File: src/rtl/if_stage_pkg.sv
// if_stage_pkg: shared controller codes, fetch FSM states and pipeline constants
package if_stage_pkg;
   typedef enum logic [1:0] {
      CTRL_STATE_Default = 2'b00,
      CTRL_STATE_Bubble  = 2'b01,
      CTRL_STATE_Stalled = 2'b10
   } ctrl_e;
   typedef enum logic [1:0] {IF_IDLE, IF_FETCH, IF_HOLD, IF_DRAIN} if_state_e;
   localparam logic [31:0] NOP = 32'h0000_0013;
   localparam logic [63:0] INVALID_PC = 64'h0;
endpackage

File: src/rtl/if_stage_if.sv
// if_stage_if: single-outstanding instruction-memory request/valid bus
interface if_stage_if #(
   parameter int ADDR_W = 64,
   parameter int INST_W = 32
);
   logic              req;
   logic [ADDR_W-1:0] addr;
   logic              valid;
   logic [INST_W-1:0] rdata;
   modport master (output req, addr, input valid, rdata);
   modport slave (input req, addr, output valid, rdata);
endinterface

File: src/rtl/if_pc_gen.sv
// if_pc_gen: next fetch PC, redirect over sequential advance over hold
module if_pc_gen #(
   parameter int ADDR_W = 64
) (
   input  logic [ADDR_W-1:0] pc,
   input  logic              redirect,
   input  logic [ADDR_W-1:0] redirect_pc,
   input  logic              advance,
   output logic [ADDR_W-1:0] next_pc
);
   always_comb next_pc = redirect ? redirect_pc & ~ADDR_W'(3) : advance ? pc + ADDR_W'(4) : pc;
endmodule

File: src/rtl/if_stage.sv
// if_stage: fetch PC owner, single-outstanding imem fetch, presents {pc, inst} to IF/ID
module if_stage
   import if_stage_pkg::*;
#(
   parameter int              ADDR_W   = 64,
   parameter int              INST_W   = 32,
   parameter logic [ADDR_W-1:0] RESET_PC = 64'h8000_0000
) (
   input  logic              clk,
   input  logic              rst,
   input  logic [1:0]        ctrl_signal_i,
   input  logic              redirect_i,
   input  logic [ADDR_W-1:0] redirect_pc_i,
   if_stage_if.master        imem,
   output logic              stall_req_o,
   output logic [ADDR_W-1:0] pc_o,
   output logic [INST_W-1:0] if_inst_o
);
   if_state_e         state, state_nx;
   logic [ADDR_W-1:0] pc, pc_nx, drain_addr, drain_addr_nx;
   logic [INST_W-1:0] held, held_nx, word;
   logic              busy, avail, consume;

   if_pc_gen #(.ADDR_W(ADDR_W)) u_pc_gen (
      .pc(pc),
      .redirect(redirect_i),
      .redirect_pc(redirect_pc_i),
      .advance(consume),
      .next_pc(pc_nx)
   );

   assign busy = state == IF_FETCH || state == IF_DRAIN;
   assign avail = (state == IF_FETCH && imem.valid) || state == IF_HOLD;
   assign word = state == IF_HOLD ? held : imem.rdata;
   assign consume = avail && ctrl_signal_i == CTRL_STATE_Default && !redirect_i;

   // DRAIN keeps presenting the abandoned address until its word returns
   assign imem.req = busy;
   assign imem.addr = state == IF_DRAIN ? drain_addr : pc;
   assign stall_req_o = !avail;
   assign pc_o = avail ? pc : ADDR_W'(INVALID_PC);
   assign if_inst_o = avail ? word : INST_W'(NOP);

   always_comb begin
      state_nx = state;
      held_nx = held;
      drain_addr_nx = drain_addr;
      if (redirect_i) begin
         state_nx = busy && !imem.valid ? IF_DRAIN : IF_FETCH;
         held_nx = INST_W'(NOP);
         drain_addr_nx = imem.addr;
      end else begin
         state_nx = state == IF_IDLE ? IF_FETCH :
                    state == IF_DRAIN ? (imem.valid ? IF_FETCH : IF_DRAIN) :
                    consume ? IF_FETCH : avail ? IF_HOLD : state;
         held_nx = state == IF_FETCH && avail && !consume ? imem.rdata : held;
      end
   end

   always_ff @(posedge clk or posedge rst) begin
      if (rst) begin
         state <= IF_IDLE;
         pc <= RESET_PC;
         held <= INST_W'(NOP);
         drain_addr <= RESET_PC;
      end else begin
         state <= state_nx;
         pc <= pc_nx;
         held <= held_nx;
         drain_addr <= drain_addr_nx;
      end
   end
endmodule
File: src/flat_wrapper.sv
// flat-port wrapper written by rule: the top's interface ports become plain ports
module if_stage_flat import if_stage_pkg::*;
#(
   parameter int              ADDR_W   = 64,
   parameter int              INST_W   = 32,
   parameter logic [ADDR_W-1:0] RESET_PC = 64'h8000_0000
)
  (clk, rst, ctrl_signal_i, redirect_i, redirect_pc_i, stall_req_o, pc_o, if_inst_o, imem_req, imem_addr, imem_valid, imem_rdata);
  if_stage_if #(.ADDR_W(ADDR_W), .INST_W(INST_W)) imem_i ();
  input  logic clk;
  input  logic rst;
  input  logic [1:0] ctrl_signal_i;
  input  logic redirect_i;
  input  logic [ADDR_W-1:0] redirect_pc_i;
  output logic stall_req_o;
  output logic [ADDR_W-1:0] pc_o;
  output logic [INST_W-1:0] if_inst_o;
  output wire logic [$bits(imem_i.req)-1:0] imem_req;
  output wire logic [$bits(imem_i.addr)-1:0] imem_addr;
  input wire logic [$bits(imem_i.valid)-1:0] imem_valid;
  input wire logic [$bits(imem_i.rdata)-1:0] imem_rdata;
  assign imem_req = imem_i.req;
  assign imem_addr = imem_i.addr;
  assign imem_i.valid = imem_valid;
  assign imem_i.rdata = imem_rdata;
  if_stage #(.ADDR_W(ADDR_W), .INST_W(INST_W), .RESET_PC(RESET_PC)) u_core (.clk(clk), .rst(rst), .ctrl_signal_i(ctrl_signal_i), .redirect_i(redirect_i), .redirect_pc_i(redirect_pc_i), .imem(imem_i), .stall_req_o(stall_req_o), .pc_o(pc_o), .if_inst_o(if_inst_o));
endmodule
File: config.mk
export PLATFORM = ihp-sg13g2
export DESIGN_NAME = if_stage_flat
export DESIGN_NICKNAME = d
export VERILOG_FILES = /design/src/rtl/if_stage_pkg.sv /design/src/rtl/if_stage_if.sv /design/src/rtl/if_pc_gen.sv /design/src/rtl/if_stage.sv /design/src/flat_wrapper.sv
export SDC_FILE = /design/constraint.sdc
export NUM_CORES = 1
export LEC_CHECK = 0
export BUFFER_PORTS_ARGS = -buffer_cell sg13g2_buf_4
export CAP_MARGIN = 25
export CORE_MARGIN = 24
export CORE_UTILIZATION = 24
export DETAILED_ROUTE_END_ITERATION = 12
export SKIP_LAST_GASP = 1
export SLEW_MARGIN = 40
export SYNTH_ARGS = -nofsm -noshare
export SYNTH_HDL_FRONTEND = slang
export SYNTH_SLANG_ARGS = --single-unit
File: constraint.sdc
create_clock -name clk -period 4.7 [get_ports clk]
set_clock_uncertainty 0.2 [all_clocks]
set_input_delay 0.94 -clock clk [delete_from_list [all_inputs] [get_ports clk]]
set_output_delay 0.94 -clock clk [all_outputs]
set_load 0.05 [all_outputs]
After elaboration in Yosys (flattened, before gate mapping)
Index checks and enable logic that the tools add are counted.
{"block": "totals", "regBits": 162, "latch_bits": 0, "ramBits": 0, "rom_bits": 0, "output_inout_bits": 162, "word_cells": 40, "n_memories": 0}
{"block": "op_classes", "add_sub_neg": 1, "multipliers": 0, "n_div": 0, "order_cmp": 0, "eq_ne": 3, "shift": 0, "n_mux": 15, "bitwise": 0, "reduce_logical": 17}
{"cell": "64-bit 2-to-1 mux", "count": 4}
{"cell": "32-bit 2-to-1 mux", "count": 4}
{"cell": "64-bit by 3-bit adder with 64-bit output (second input constant)", "count": 1}
{"cell": "2-bit 2-to-1 mux", "count": 7}
{"cell": "1-bit logical AND", "count": 6}
{"cell": "5-bit nonzero test", "count": 1}
{"cell": "2-bit equality test (second input constant)", "count": 2}
{"cell": "1-bit logical NOT", "count": 4}
{"cell": "2-bit logical NOT", "count": 2}
{"cell": "2-bit nonzero test", "count": 2}
{"cell": "2-bit by 1-bit equality test with 1-bit output (second input constant)", "count": 1}
{"cell": "1-bit logical OR", "count": 2}

Depth between registers and ports, before layout
Gate-level depths: netlist of run 1.
{"block": "depth", "depth_word": 9, "depth_mapped": 9, "ltp_nobuf": 6}

Cells and area by module
Synthesis of run 1 repeated with hierarchy kept, for this count alone.
{"block": "unflattened", "hier_cells": 980, "area_unflattened_um2": 16786.8}
{"mod": "if_stage", "instances": 1, "cells_per_inst": 605, "area_each_um2": 13085.5}
{"mod": "if_pc_gen", "instances": 1, "cells_per_inst": 375, "area_each_um2": 3701.3}

Worst setup path before layout of run 1
OpenSTA, ideal clock, no wires.
{"block": "synth_timing", "path_kind": "in2out", "start": "input port imem_valid", "end": "output port pc_o[31]", "arrival_time_ns": 1.950, "slack_ns": 1.610, "path_stages": 6, "path_cell_list": "nand3b_1 nand2_1 buf_1 inv_1 buf_1 nor2_1"}
{"block": "synth_between", "elab_chain_len": 3}
{"element": "start, declared", "line_no": "flat_wrapper.sv:20", "source": "input wire logic [$bits(imem_i.valid)-1:0] imem_valid;"}
{"element": "1-bit logical AND", "line_no": "if_stage.sv:33", "source": "assign avail = (state == IF_FETCH && imem.valid) || state == IF_HOLD;"}
{"element": "1-bit logical OR", "line_no": "if_stage.sv:33"}
{"element": "64-bit 2-to-1 mux", "line_no": "if_stage.sv:41", "source": "assign pc_o = avail ? pc : ADDR_W'(INVALID_PC);"}
{"element": "end, declared", "line_no": "flat_wrapper.sv:16", "source": "output logic [ADDR_W-1:0] pc_o;"}
No other way between the ends.

Final worst setup path of run 1
{"block": "layout_timing", "start": "input port imem_valid", "end": "output port pc_o[54]"}
The elaborated chain is that of the path after synthesis.

==> impl_metrics.env, run 1 <==
export IMPL_status="finished, violations left"
export IMPL_violations="fanout limit"
export IMPL_reg2reg_from="u_core.pc[3]"
export IMPL_drc=0
export IMPL_cts_setup_buffers=0
export IMPL_num_antenna_cells=0
export IMPL_stdcell_count=1255
export IMPL_ys_ff_latch=160
export IMPL_setup_viol=0
export IMPL_design_core_area_um2=65500
export IMPL_synthCells=948
export IMPL_fp_dieW_um=307
export IMPL_path_max_fanout=8
export IMPL_p_clk_share_pct=32.0
export IMPL_gr_total_overflow=0
export IMPL_rows=67
export IMPL_slew_violations=0
export IMPL_die_area_um2=94100
export IMPL_nets=1359
export IMPL_cts_tree="done"
export IMPL_synthDistinctLibCells=33
export IMPL_nFillCells=4239
export IMPL_die_h_um=307
export IMPL_final_layout_size_suffix_gt1_share_pct=25.3
export IMPL_worstMarginPinSlew_ps=620
export IMPL_internal_power_uw=3490
export IMPL_gp_congestion=0.558
export IMPL_peakVddDrop_v=0.00938
export IMPL_final_common_cell="buf_4"
export IMPL_synth_area_um2=16100
export IMPL_worstHoldEndpoint="u_core.drain_addr[0]"
export IMPL_required_ps=3560
export IMPL_insertion_delay_ps=370
export IMPL_r2r_setup_slack_ps=2490
export IMPL_arrival_ps=2350
export IMPL_pwr_share_comb_pct=21.3
export IMPL_post_drt_wl_per_cell_um=34.4
export IMPL_syn_to_final_growth_pct=31.6
export IMPL_hold_viol=0
export IMPL_worstRegToRegCells=7
export IMPL_final_cell_mix="buf_4, dfrbpq_1, mux2_1, nand2_1, buf_1"
export IMPL_max_cap_violations=0
export IMPL_avgSynthCellArea_um2=16.9
export IMPL_vias=7469
export IMPL_start_kind="input port"
export IMPL_clk_path_buf_depth=3
export IMPL_end_kind="output port"
export IMPL_antenna_found_initial=0
export IMPL_h_tree_depth=5
export IMPL_yosysWarningCount=1
export IMPL_p_leak_uw=2.94
export IMPL_viasPerCell=5.95
export IMPL_clk_pin_slew_ps=30
export IMPL_rsz0062_at_grt="false"
export IMPL_clkSinkCount=160
export IMPL_critPathTopFamily="buffers and inverters"
export IMPL_power_switching_uw=1140
export IMPL_seq_power_share_pct=46.8
export IMPL_cts_buffers=49
export IMPL_min_period_ps=3490
export IMPL_hold_path_class="flip-flop to flip-flop"
export IMPL_grt_max_degree=17
export IMPL_taps=0
export IMPL_worst_path_max_delay_cell="buf_1"
export IMPL_slew_headroom_pct=75.3
export IMPL_cts_hold_buf=0
export IMPL_ant_nets=0
export IMPL_first_pass_iters=4
export IMPL_grt_pass1_vias=8024
export IMPL_path_cells="buf_4, nand3b_1, nand2_1, buf_2, buf_1, buf_1, and2_1, buf_4"
export IMPL_reg2reg_to="u_core.pc[59]"
export IMPL_placed_cells=1206
export IMPL_io_pins=264
export IMPL_sw_frac_of_total_pct=24.6
export IMPL_critPathMaxStageDelay_ps=290
export IMPL_port_buffers=259
export IMPL_criticalPathCategory="input port to output port"
export IMPL_track_usage_pct=5.98
export IMPL_setup_tns_ps=0
export IMPL_fin_crit_sh_pct=74.2
export IMPL_post_dp_hpwl_um=35500
export IMPL_cts_root_buffer="buf_8"
export IMPL_synth_flop_cell="dfrbpq_1"
export IMPL_drv_fanout=1
export IMPL_hp_start="u_core.drain_addr[0]"
export IMPL_clock_fmax_mhz=287
export IMPL_ctsResizeCount=0
export IMPL_grt_pass1_wl_um=62800
export IMPL_start_util_pct=24.5
export IMPL_p_per_area_nw_per_um2=219
export IMPL_holdPathStages=1
export IMPL_crit_buf_inv=5
export IMPL_drt_initial_drc_count=334
export IMPL_yosysSeqAreaShare_pct=48.8
export IMPL_wl_um=43200
## layout make-up
cell class,instances,area (µm²),share of cell area [%]
multi-input combinational,603,6850,32.4
clock buffer,49,1500,7.11
timing repair buffer,360,4490,21.3
sequential,160,7840,37.1
inverter,81,441,2.09
tie,2,14.5,0.0687
## synth_stat cells (3+ instances only)
| library cell | instances | area, µm² |
|---|---|---|
| nand4_1 | 19 | 207 |
| mux2_1 | 116 | 2100 |
| inv_1 | 81 | 441 |
| nor2_1 | 32 | 232 |
| xor2_1 | 22 | 319 |
| and4_1 | 6 | 87.1 |
| a21oi_1 | 7 | 63.5 |
| dfrbpq_1 | 160 | 7840 |
| nand3b_1 | 3 | 38.1 |
| buf_2 | 22 | 200 |
| o21ai_1 | 70 | 635 |
| or4_1 | 3 | 43.5 |
| nand3_1 | 24 | 218 |
| nand2b_1 | 6 | 54.4 |
| xnor2_1 | 30 | 435 |
| a22oi_1 | 65 | 705 |
| nor2b_1 | 5 | 45.4 |
| nor3_1 | 20 | 181 |
| nand2_1 | 102 | 740 |
| buf_1 | 69 | 501 |
| buf_4 | 6 | 87.1 |
| nor4_2 | 3 | 65.3 |
| and2_1 | 58 | 526 |
| buf_8 | 6 | 142 |
## flip-flops by register name, summed over array words and instances, names as in the netlist
signal,cells
u_core.pc,62
u_core.state,2
u_core.held,32
u_core.drain_addr,64
## worst max path at each step
stage               depth (start not counted)                    to       start  slack (ps)
floorplan                                   1  u_core.drain_addr[0]         rst         630
global placement                            8              pc_o[45]  imem_valid        1170
detailed placement                          8              pc_o[54]  imem_valid        1120
CTS                                         8              pc_o[54]  imem_valid        1110
global route                                8              pc_o[48]  imem_valid        1050
finish                                      8              pc_o[54]  imem_valid        1210
## power groups by stage
stage | combinational (µW) | clock, µW | sequential, µW
final | 986 | 1480 | 2170
after global routing | 1050 | 1570 | 2190
after CTS | 1000 | 1500 | 2170
after detailed placement | 1000 | 0 | 2180
after global placement | 992 | 0 | 2180
after floorplan | 667 | 0 | 2140
## worst register-to-register path, stage delays in order, from the launching register on
cell	delay, ps
dfrbpq_1	260
nand4_1	280
nor4_2	250
nand3_1	260
nor3_2	360
buf_1	220
and4_1	180
or4_1	80
## metal layers
layer | up-vias | share of wire (%) | track usage [%] | wire length, µm
Metal4 | 2 | 1.6 | 0.0363 | 674
Metal2 | 3465 | 52 | 14.2 | 22400
Metal3 | 94 | 47 | 10.0 | 20100
Metal5 | - | 0.0093 | 0 | 4
Metal1 | 3908 | - | - | -
## cell families (layout without fill, tap and decap cells)
kind of cell | count (synthesis) | after routing | synth area share, %
AO/OA/AOI/OAI | 143 | 143 | 8.83
XOR/XNOR | 52 | 52 | 4.70
flip-flops | 160 | 160 | 48.8
buffers and inverters | 184 | 490 | 8.53
multiplexers | 116 | 116 | 13.1
AND/OR/NAND/NOR | 292 | 292 | 16.0
other | 1 | 2 | 0.0452
## per-stage QoR
step           setup WS [ps]  util, %  power [µW]  instance area (µm²)  hold WS [ps]
2_1_floorplan            629        -        2810                16100          53.4
3_3_place_gp            1170     30.0        3170                19600          63.0
3_5_place_dp            1120     30.0        3180                19600          62.8
4_1_cts                 1110     32.3        4680                21100          71.5
5_1_grt                 1050     32.3        4810                21100          80.3
6_report                1210     32.3        4640                21100          71.0
(Power assumes the default switching activity.)
==> run 2: changes to the inputs <==
- clock period: 4.7 -> 3.4 ns (I/O delays scaled with it)
==> run 2 against run 1 <==
Against the previous run: critical path depth decreased by 1; largest cell class unchanged; highest routed layer unchanged; via count increased by 0.55%; first-iteration DRC count decreased by 9.0%; the flow still finishes with violations (fanout limit).
==> impl_metrics.env, run 2 (synthesis results as in run 1) <==
export IMPL_status="finished, violations left"
export IMPL_violations="fanout limit"
export IMPL_cts_buffers=49
export IMPL_timing_hold_ws_ps=70.3
export IMPL_ant_nets=0
export IMPL_top_regs="u_core.drain_addr x64, u_core.pc x62, u_core.held x32"
export IMPL_start_util_pct=24.5
export IMPL_die_area_um2=94100
export IMPL_placed_cells=1214
export IMPL_largest_register="u_core.drain_addr"
export IMPL_port_buffers=259
export IMPL_r2r_setup_slack_ps=1120
export IMPL_ctsResizeCount=0
export IMPL_p_per_area_nw_per_um2=302
export IMPL_hold_path_class="flip-flop to flip-flop"
export IMPL_stdcell_count=1263
export IMPL_cts_root_buffer="buf_8"
export IMPL_min_period_ps=2910
export IMPL_arrival_ps=2030
export IMPL_insertion_delay_ps=370
export IMPL_drt_initial_drc_count=304
export IMPL_clkSinkCount=160
export IMPL_drc=0
export IMPL_nFillCells=4235
export IMPL_reg2reg_from="u_core.pc[4]"
export IMPL_h_tree_depth=5
export IMPL_worstRegToRegCells=7
export IMPL_track_usage_pct=5.96
export IMPL_criticalPathCategory="input port to output port"
export IMPL_clk_pin_slew_ps=30
export IMPL_final_common_cell="buf_4"
export IMPL_cts_setup_buffers=0
export IMPL_wl_um=43300
export IMPL_rsz0062_at_grt="false"
export IMPL_clk_path_buf_depth=3
export IMPL_drv_fanout=1
export IMPL_num_antenna_cells=0
export IMPL_rows=67
export IMPL_final_cell_mix="buf_4, dfrbpq_1, mux2_1, nand2_1, buf_1"
export IMPL_final_layout_size_suffix_gt1_share_pct=25.7
export IMPL_first_pass_iters=4
export IMPL_cts_tree="done"
export IMPL_worstMarginPinSlew_ps=511
export IMPL_cts_hold_buf=0
export IMPL_grt_pass1_wl_um=62600
export IMPL_required_ps=2520
export IMPL_finish_utilization_pct=32.4
export IMPL_gp_congestion=0.559
export IMPL_peakVddDrop_v=0.00524
export IMPL_io_pins=264
export IMPL_reg2reg_to="u_core.pc[59]"
export IMPL_nets=1367
export IMPL_path_max_fanout=8
export IMPL_gr_total_overflow=0
export IMPL_setup_tns_ps=0
export IMPL_setup_viol=0
export IMPL_hp_start="u_core.drain_addr[1]"
export IMPL_largest_reg_flops=64
export IMPL_die_h_um=307
export IMPL_viasPerCell=5.95
export IMPL_worstHoldEndpoint="u_core.drain_addr[1]"
export IMPL_slew_headroom_pct=79.6
export IMPL_clock_fmax_mhz=343
export IMPL_end_kind="output port"
export IMPL_slew_violations=0
export IMPL_post_dp_hpwl_um=35900
export IMPL_post_drt_wl_per_cell_um=34.3
export IMPL_fin_crit_sh_pct=85.6
export IMPL_p_leak_uw=2.93
export IMPL_antenna_found_initial=0
export IMPL_regArea_um2=7840
export IMPL_dp_worst_setup_slack_ps=390
export IMPL_fp_dieW_um=307
export IMPL_taps=0
export IMPL_worst_slack_ps=488
export IMPL_multi_input_area_um2=6850
export IMPL_design_core_area_um2=65500
export IMPL_grt_max_degree=17
export IMPL_syn_to_final_growth_pct=32.1
export IMPL_grt_pass1_vias=7984
export IMPL_hold_viol=0
export IMPL_start_kind="input port"
export IMPL_vias=7510
export IMPL_holdPathStages=1
export IMPL_max_cap_violations=0
[run 2: cell types whose count changed in the layout (fill, tap and decap cells not counted)]
cell and change:
buf_1 +2, buf_2 +5, buf_4 +1, inv_1 -1, inv_2 +1
[run 2: worst max-delay path by stage]
| stage | from | to | slack, ps | depth (start not counted) |
|---|---|---|---|---|
| floorplan | imem_valid | pc_o[31] | 830 | 6 |
| global placement | imem_valid | pc_o[39] | 430 | 7 |
| detailed placement | imem_valid | pc_o[31] | 390 | 7 |
| CTS | imem_valid | pc_o[31] | 380 | 7 |
| global route | imem_valid | pc_o[31] | 280 | 7 |
| finish | imem_valid | pc_o[31] | 490 | 7 |
[run 2: per-stage QoR]
stage                     power, µW  area [µm²]
after floorplan                3870       16100
after global placement         4390       19700
after detailed placement       4400       19700
after CTS                      6490       21200
after global routing           6670       21200
final                          6420       21200
[run 2: layout make-up]
| cell class | instances | area share, % |
|---|---|---|
| multi-input combinational | 603 | 32.3 |
| inverter | 81 | 2.09 |
| tie | 2 | 0.0684 |
| clock buffer | 49 | 7.09 |
| sequential | 160 | 36.9 |
| timing repair buffer | 368 | 21.5 |
[run 2: worst max-delay path, stage by stage]
cell	delay (ps)
buf_4	60
nand3b_1	80
nand2_1	390
inv_1	420
buf_1	220
nor2_1	60
buf_4	110
[run 2: routing by layer]
metal   wire, µm  part of all wire, %  up-vias  GRT usage [%]
Metal2     22900                   53     3467           14.2
Metal1         -                    -     3922              -
Metal5        42                0.097        -              0
Metal4       537                  1.2        4        0.00454
Metal3     19900                   46      117           10.0
[run 2: where the power goes]
group          switching [µW]  internal (µW)
sequential                137           2860
combinational             794            576
clock                     655           1390
==> run 3: changes to the inputs <==
- CORE_ASPECT_RATIO: unset -> 2
- CORE_MARGIN: 24 -> 20
- clock period: 3.4 -> 3.7 ns (I/O delays scaled with it)
==> run 3 against run 2 <==
Against the previous run: critical endpoint is now pc_o[48]; first-iteration DRC count is 6.9% higher; sequential cell count stayed put; register-to-register slack better by 300 ps; the flow still finishes with violations (fanout limit).
==> impl_metrics.env, run 3 (synthesis results as in run 1) <==
export IMPL_worst_slack_ps=757
export IMPL_p_per_area_nw_per_um2=303
export IMPL_power_total_uw=6640
export IMPL_crit_buf_inv=5
export IMPL_seq_power_share_pct=41.5
export IMPL_internal_power_uw=5080
export IMPL_critPathTopFamily="buffers and inverters"
export IMPL_peakVddDrop_v=0.00482
export IMPL_grt_max_degree=17
export IMPL_clkSinkCount=160
export IMPL_routed_top_layer="Metal4"
export IMPL_hold_path_class="flip-flop to flip-flop"
export IMPL_rows=96
export IMPL_port_buffers=259
export IMPL_end_kind="output port"
export IMPL_min_period_ps=2940
export IMPL_final_layout_size_suffix_gt1_share_pct=25.6
export IMPL_power_switching_uw=1560
export IMPL_cts_tree="done"
export IMPL_cts_hold_buf=0
export IMPL_rsz0062_at_grt="false"
export IMPL_largest_register="u_core.drain_addr"
export IMPL_largest_reg_flops=64
export IMPL_viasPerCell=5.95
export IMPL_track_usage_pct=6.55
export IMPL_clock_fmax_mhz=340
export IMPL_design_core_area_um2=66200
export IMPL_cts_root_buffer="buf_16"
export IMPL_ctsResizeCount=0
export IMPL_wl_metal3_um=19600
export IMPL_die_area_um2=90500
export IMPL_criticalPathCategory="input port to output port"
export IMPL_arrival_ps=2000
export IMPL_post_drt_wl_per_cell_um=35.2
export IMPL_first_pass_iters=4
export IMPL_taps=0
export IMPL_sw_frac_of_total_pct=23.5
export IMPL_pwr_share_comb_pct=19.0
export IMPL_nFillCells=4283
export IMPL_path_common_cell="buf_1"
export IMPL_status="finished, violations left"
export IMPL_post_dp_hpwl_um=36100
export IMPL_ant_nets=0
export IMPL_violations="fanout limit"
export IMPL_max_cap_violations=0
export IMPL_setup_tns_ps=0
export IMPL_grt_pass1_vias=7891
export IMPL_p_leak_uw=2.94
export IMPL_dp_worst_setup_slack_ps=743
export IMPL_cts_buffers=49
export IMPL_hold_viol=0
export IMPL_vias=7491
export IMPL_worst_path_max_delay_cell="buf_1"
export IMPL_required_ps=2760
export IMPL_wl_metal4_um=1010
export IMPL_top_regs="u_core.drain_addr x64, u_core.pc x62, u_core.held x32"
export IMPL_antenna_found_initial=0
export IMPL_grt_pass1_wl_um=64200
export IMPL_slew_violations=0
export IMPL_wl_metal2_um=23800
export IMPL_r2r_setup_slack_ps=1420
export IMPL_drv_fanout=1
export IMPL_insertion_delay_ps=300
export IMPL_die_h_um=406
export IMPL_syn_to_final_growth_pct=36.4
export IMPL_placed_cells=1211
export IMPL_critPathMaxStageDelay_ps=220
export IMPL_stdcell_count=1260
export IMPL_path_max_fanout=6
export IMPL_clk_pin_slew_ps=20
export IMPL_gp_congestion=0.537
export IMPL_fin_crit_sh_pct=79.5
export IMPL_wl_um=44300
export IMPL_num_antenna_cells=0
export IMPL_drt_initial_drc_count=325
export IMPL_worstMarginPinSlew_ps=627
export IMPL_io_pins=264
export IMPL_final_common_cell="buf_4"
export IMPL_h_tree_depth=5
export IMPL_nets=1364
export IMPL_setup_viol=0
export IMPL_final_cell_mix="buf_4, dfrbpq_1, mux2_1, nand2_1, buf_1"
export IMPL_cts_setup_buffers=0
export IMPL_start_kind="input port"
export IMPL_p_clk_share_pct=39.5
export IMPL_path_cells="buf_4, nand3b_1, nand2_1, buf_1, buf_1, buf_1, and2_1, buf_4"
export IMPL_clk_path_buf_depth=3
export IMPL_drc=0
export IMPL_slew_headroom_pct=75.0
export IMPL_gr_total_overflow=0
export IMPL_start_util_pct=24.3
export IMPL_fp_dieW_um=223
run 3: cell types whose count changed in the layout (fill, tap and decap cells not counted):
cell | before | now
buf_1 | 102 | 101
buf_8 | 33 | 0
buf_16 | 16 | 49
buf_2 | 6 | 4
run 3: area by class of cell:
class | instances | area (µm²) | share of cell area, %
Timing Repair Buffer | 365 | 4540 | 20.7
Multi-Input combinational cell | 603 | 6850 | 31.3
Clock buffer | 49 | 2220 | 10.1
Inverter | 81 | 443 | 2.02
Sequential cell | 160 | 7840 | 35.8
Tie cell | 2 | 14.5 | 0.0662
run 3: worst paths after layout:
kind                                           start               endpoint  cells past startpoint
worst max-delay path                      imem_valid               pc_o[48]                      8
min in group asynchronous                        rst  u_core.drain_addr[15]                      2
worst min-delay path            u_core.drain_addr[1]   u_core.drain_addr[1]                      1
worst min register to register  u_core.drain_addr[1]   u_core.drain_addr[1]                      1
max in group asynchronous                        rst   u_core.drain_addr[8]                      5
worst max register to register          u_core.pc[5]          u_core.pc[54]                      7
run 3: power groups by stage:
stage | logic [µW] | registers, µW | clock network [µW]
global route | 1350 | 2780 | 2730
finish | 1260 | 2760 | 2620
global placement | 1270 | 2760 | 0
detailed placement | 1280 | 2770 | 0
CTS | 1290 | 2760 | 2650
floorplan | 847 | 2710 | 0
run 3: metal layers:
metal / track usage, % / vias to the layer above
Metal3: 10.2 / 122
Metal5: 0 / -
Metal1: - / 3922
Metal4: 0.00948 / 0
Metal2: 16.5 / 3447
run 3: worst register-to-register path, stage by stage, from the launching register on:
cell and delay, ps:
dfrbpq_1 250, nand4_1 250, nor4_2 260, nand3_1 340
nor3_2 310, buf_1 260, mux2_1 200, nand2b_1 70
run 3: metrics by stage:
stage | area (µm²) | hold WS [ps] | util [%]
3_5_place_dp | 19700 | 68.6 | 29.7
6_report | 21900 | 72.4 | 33.1
4_1_cts | 21900 | 76.2 | 33.1
2_1_floorplan | 16100 | 53.4 | -
3_3_place_gp | 19700 | 65.6 | 29.7
5_1_grt | 21900 | 90.3 | 33.1
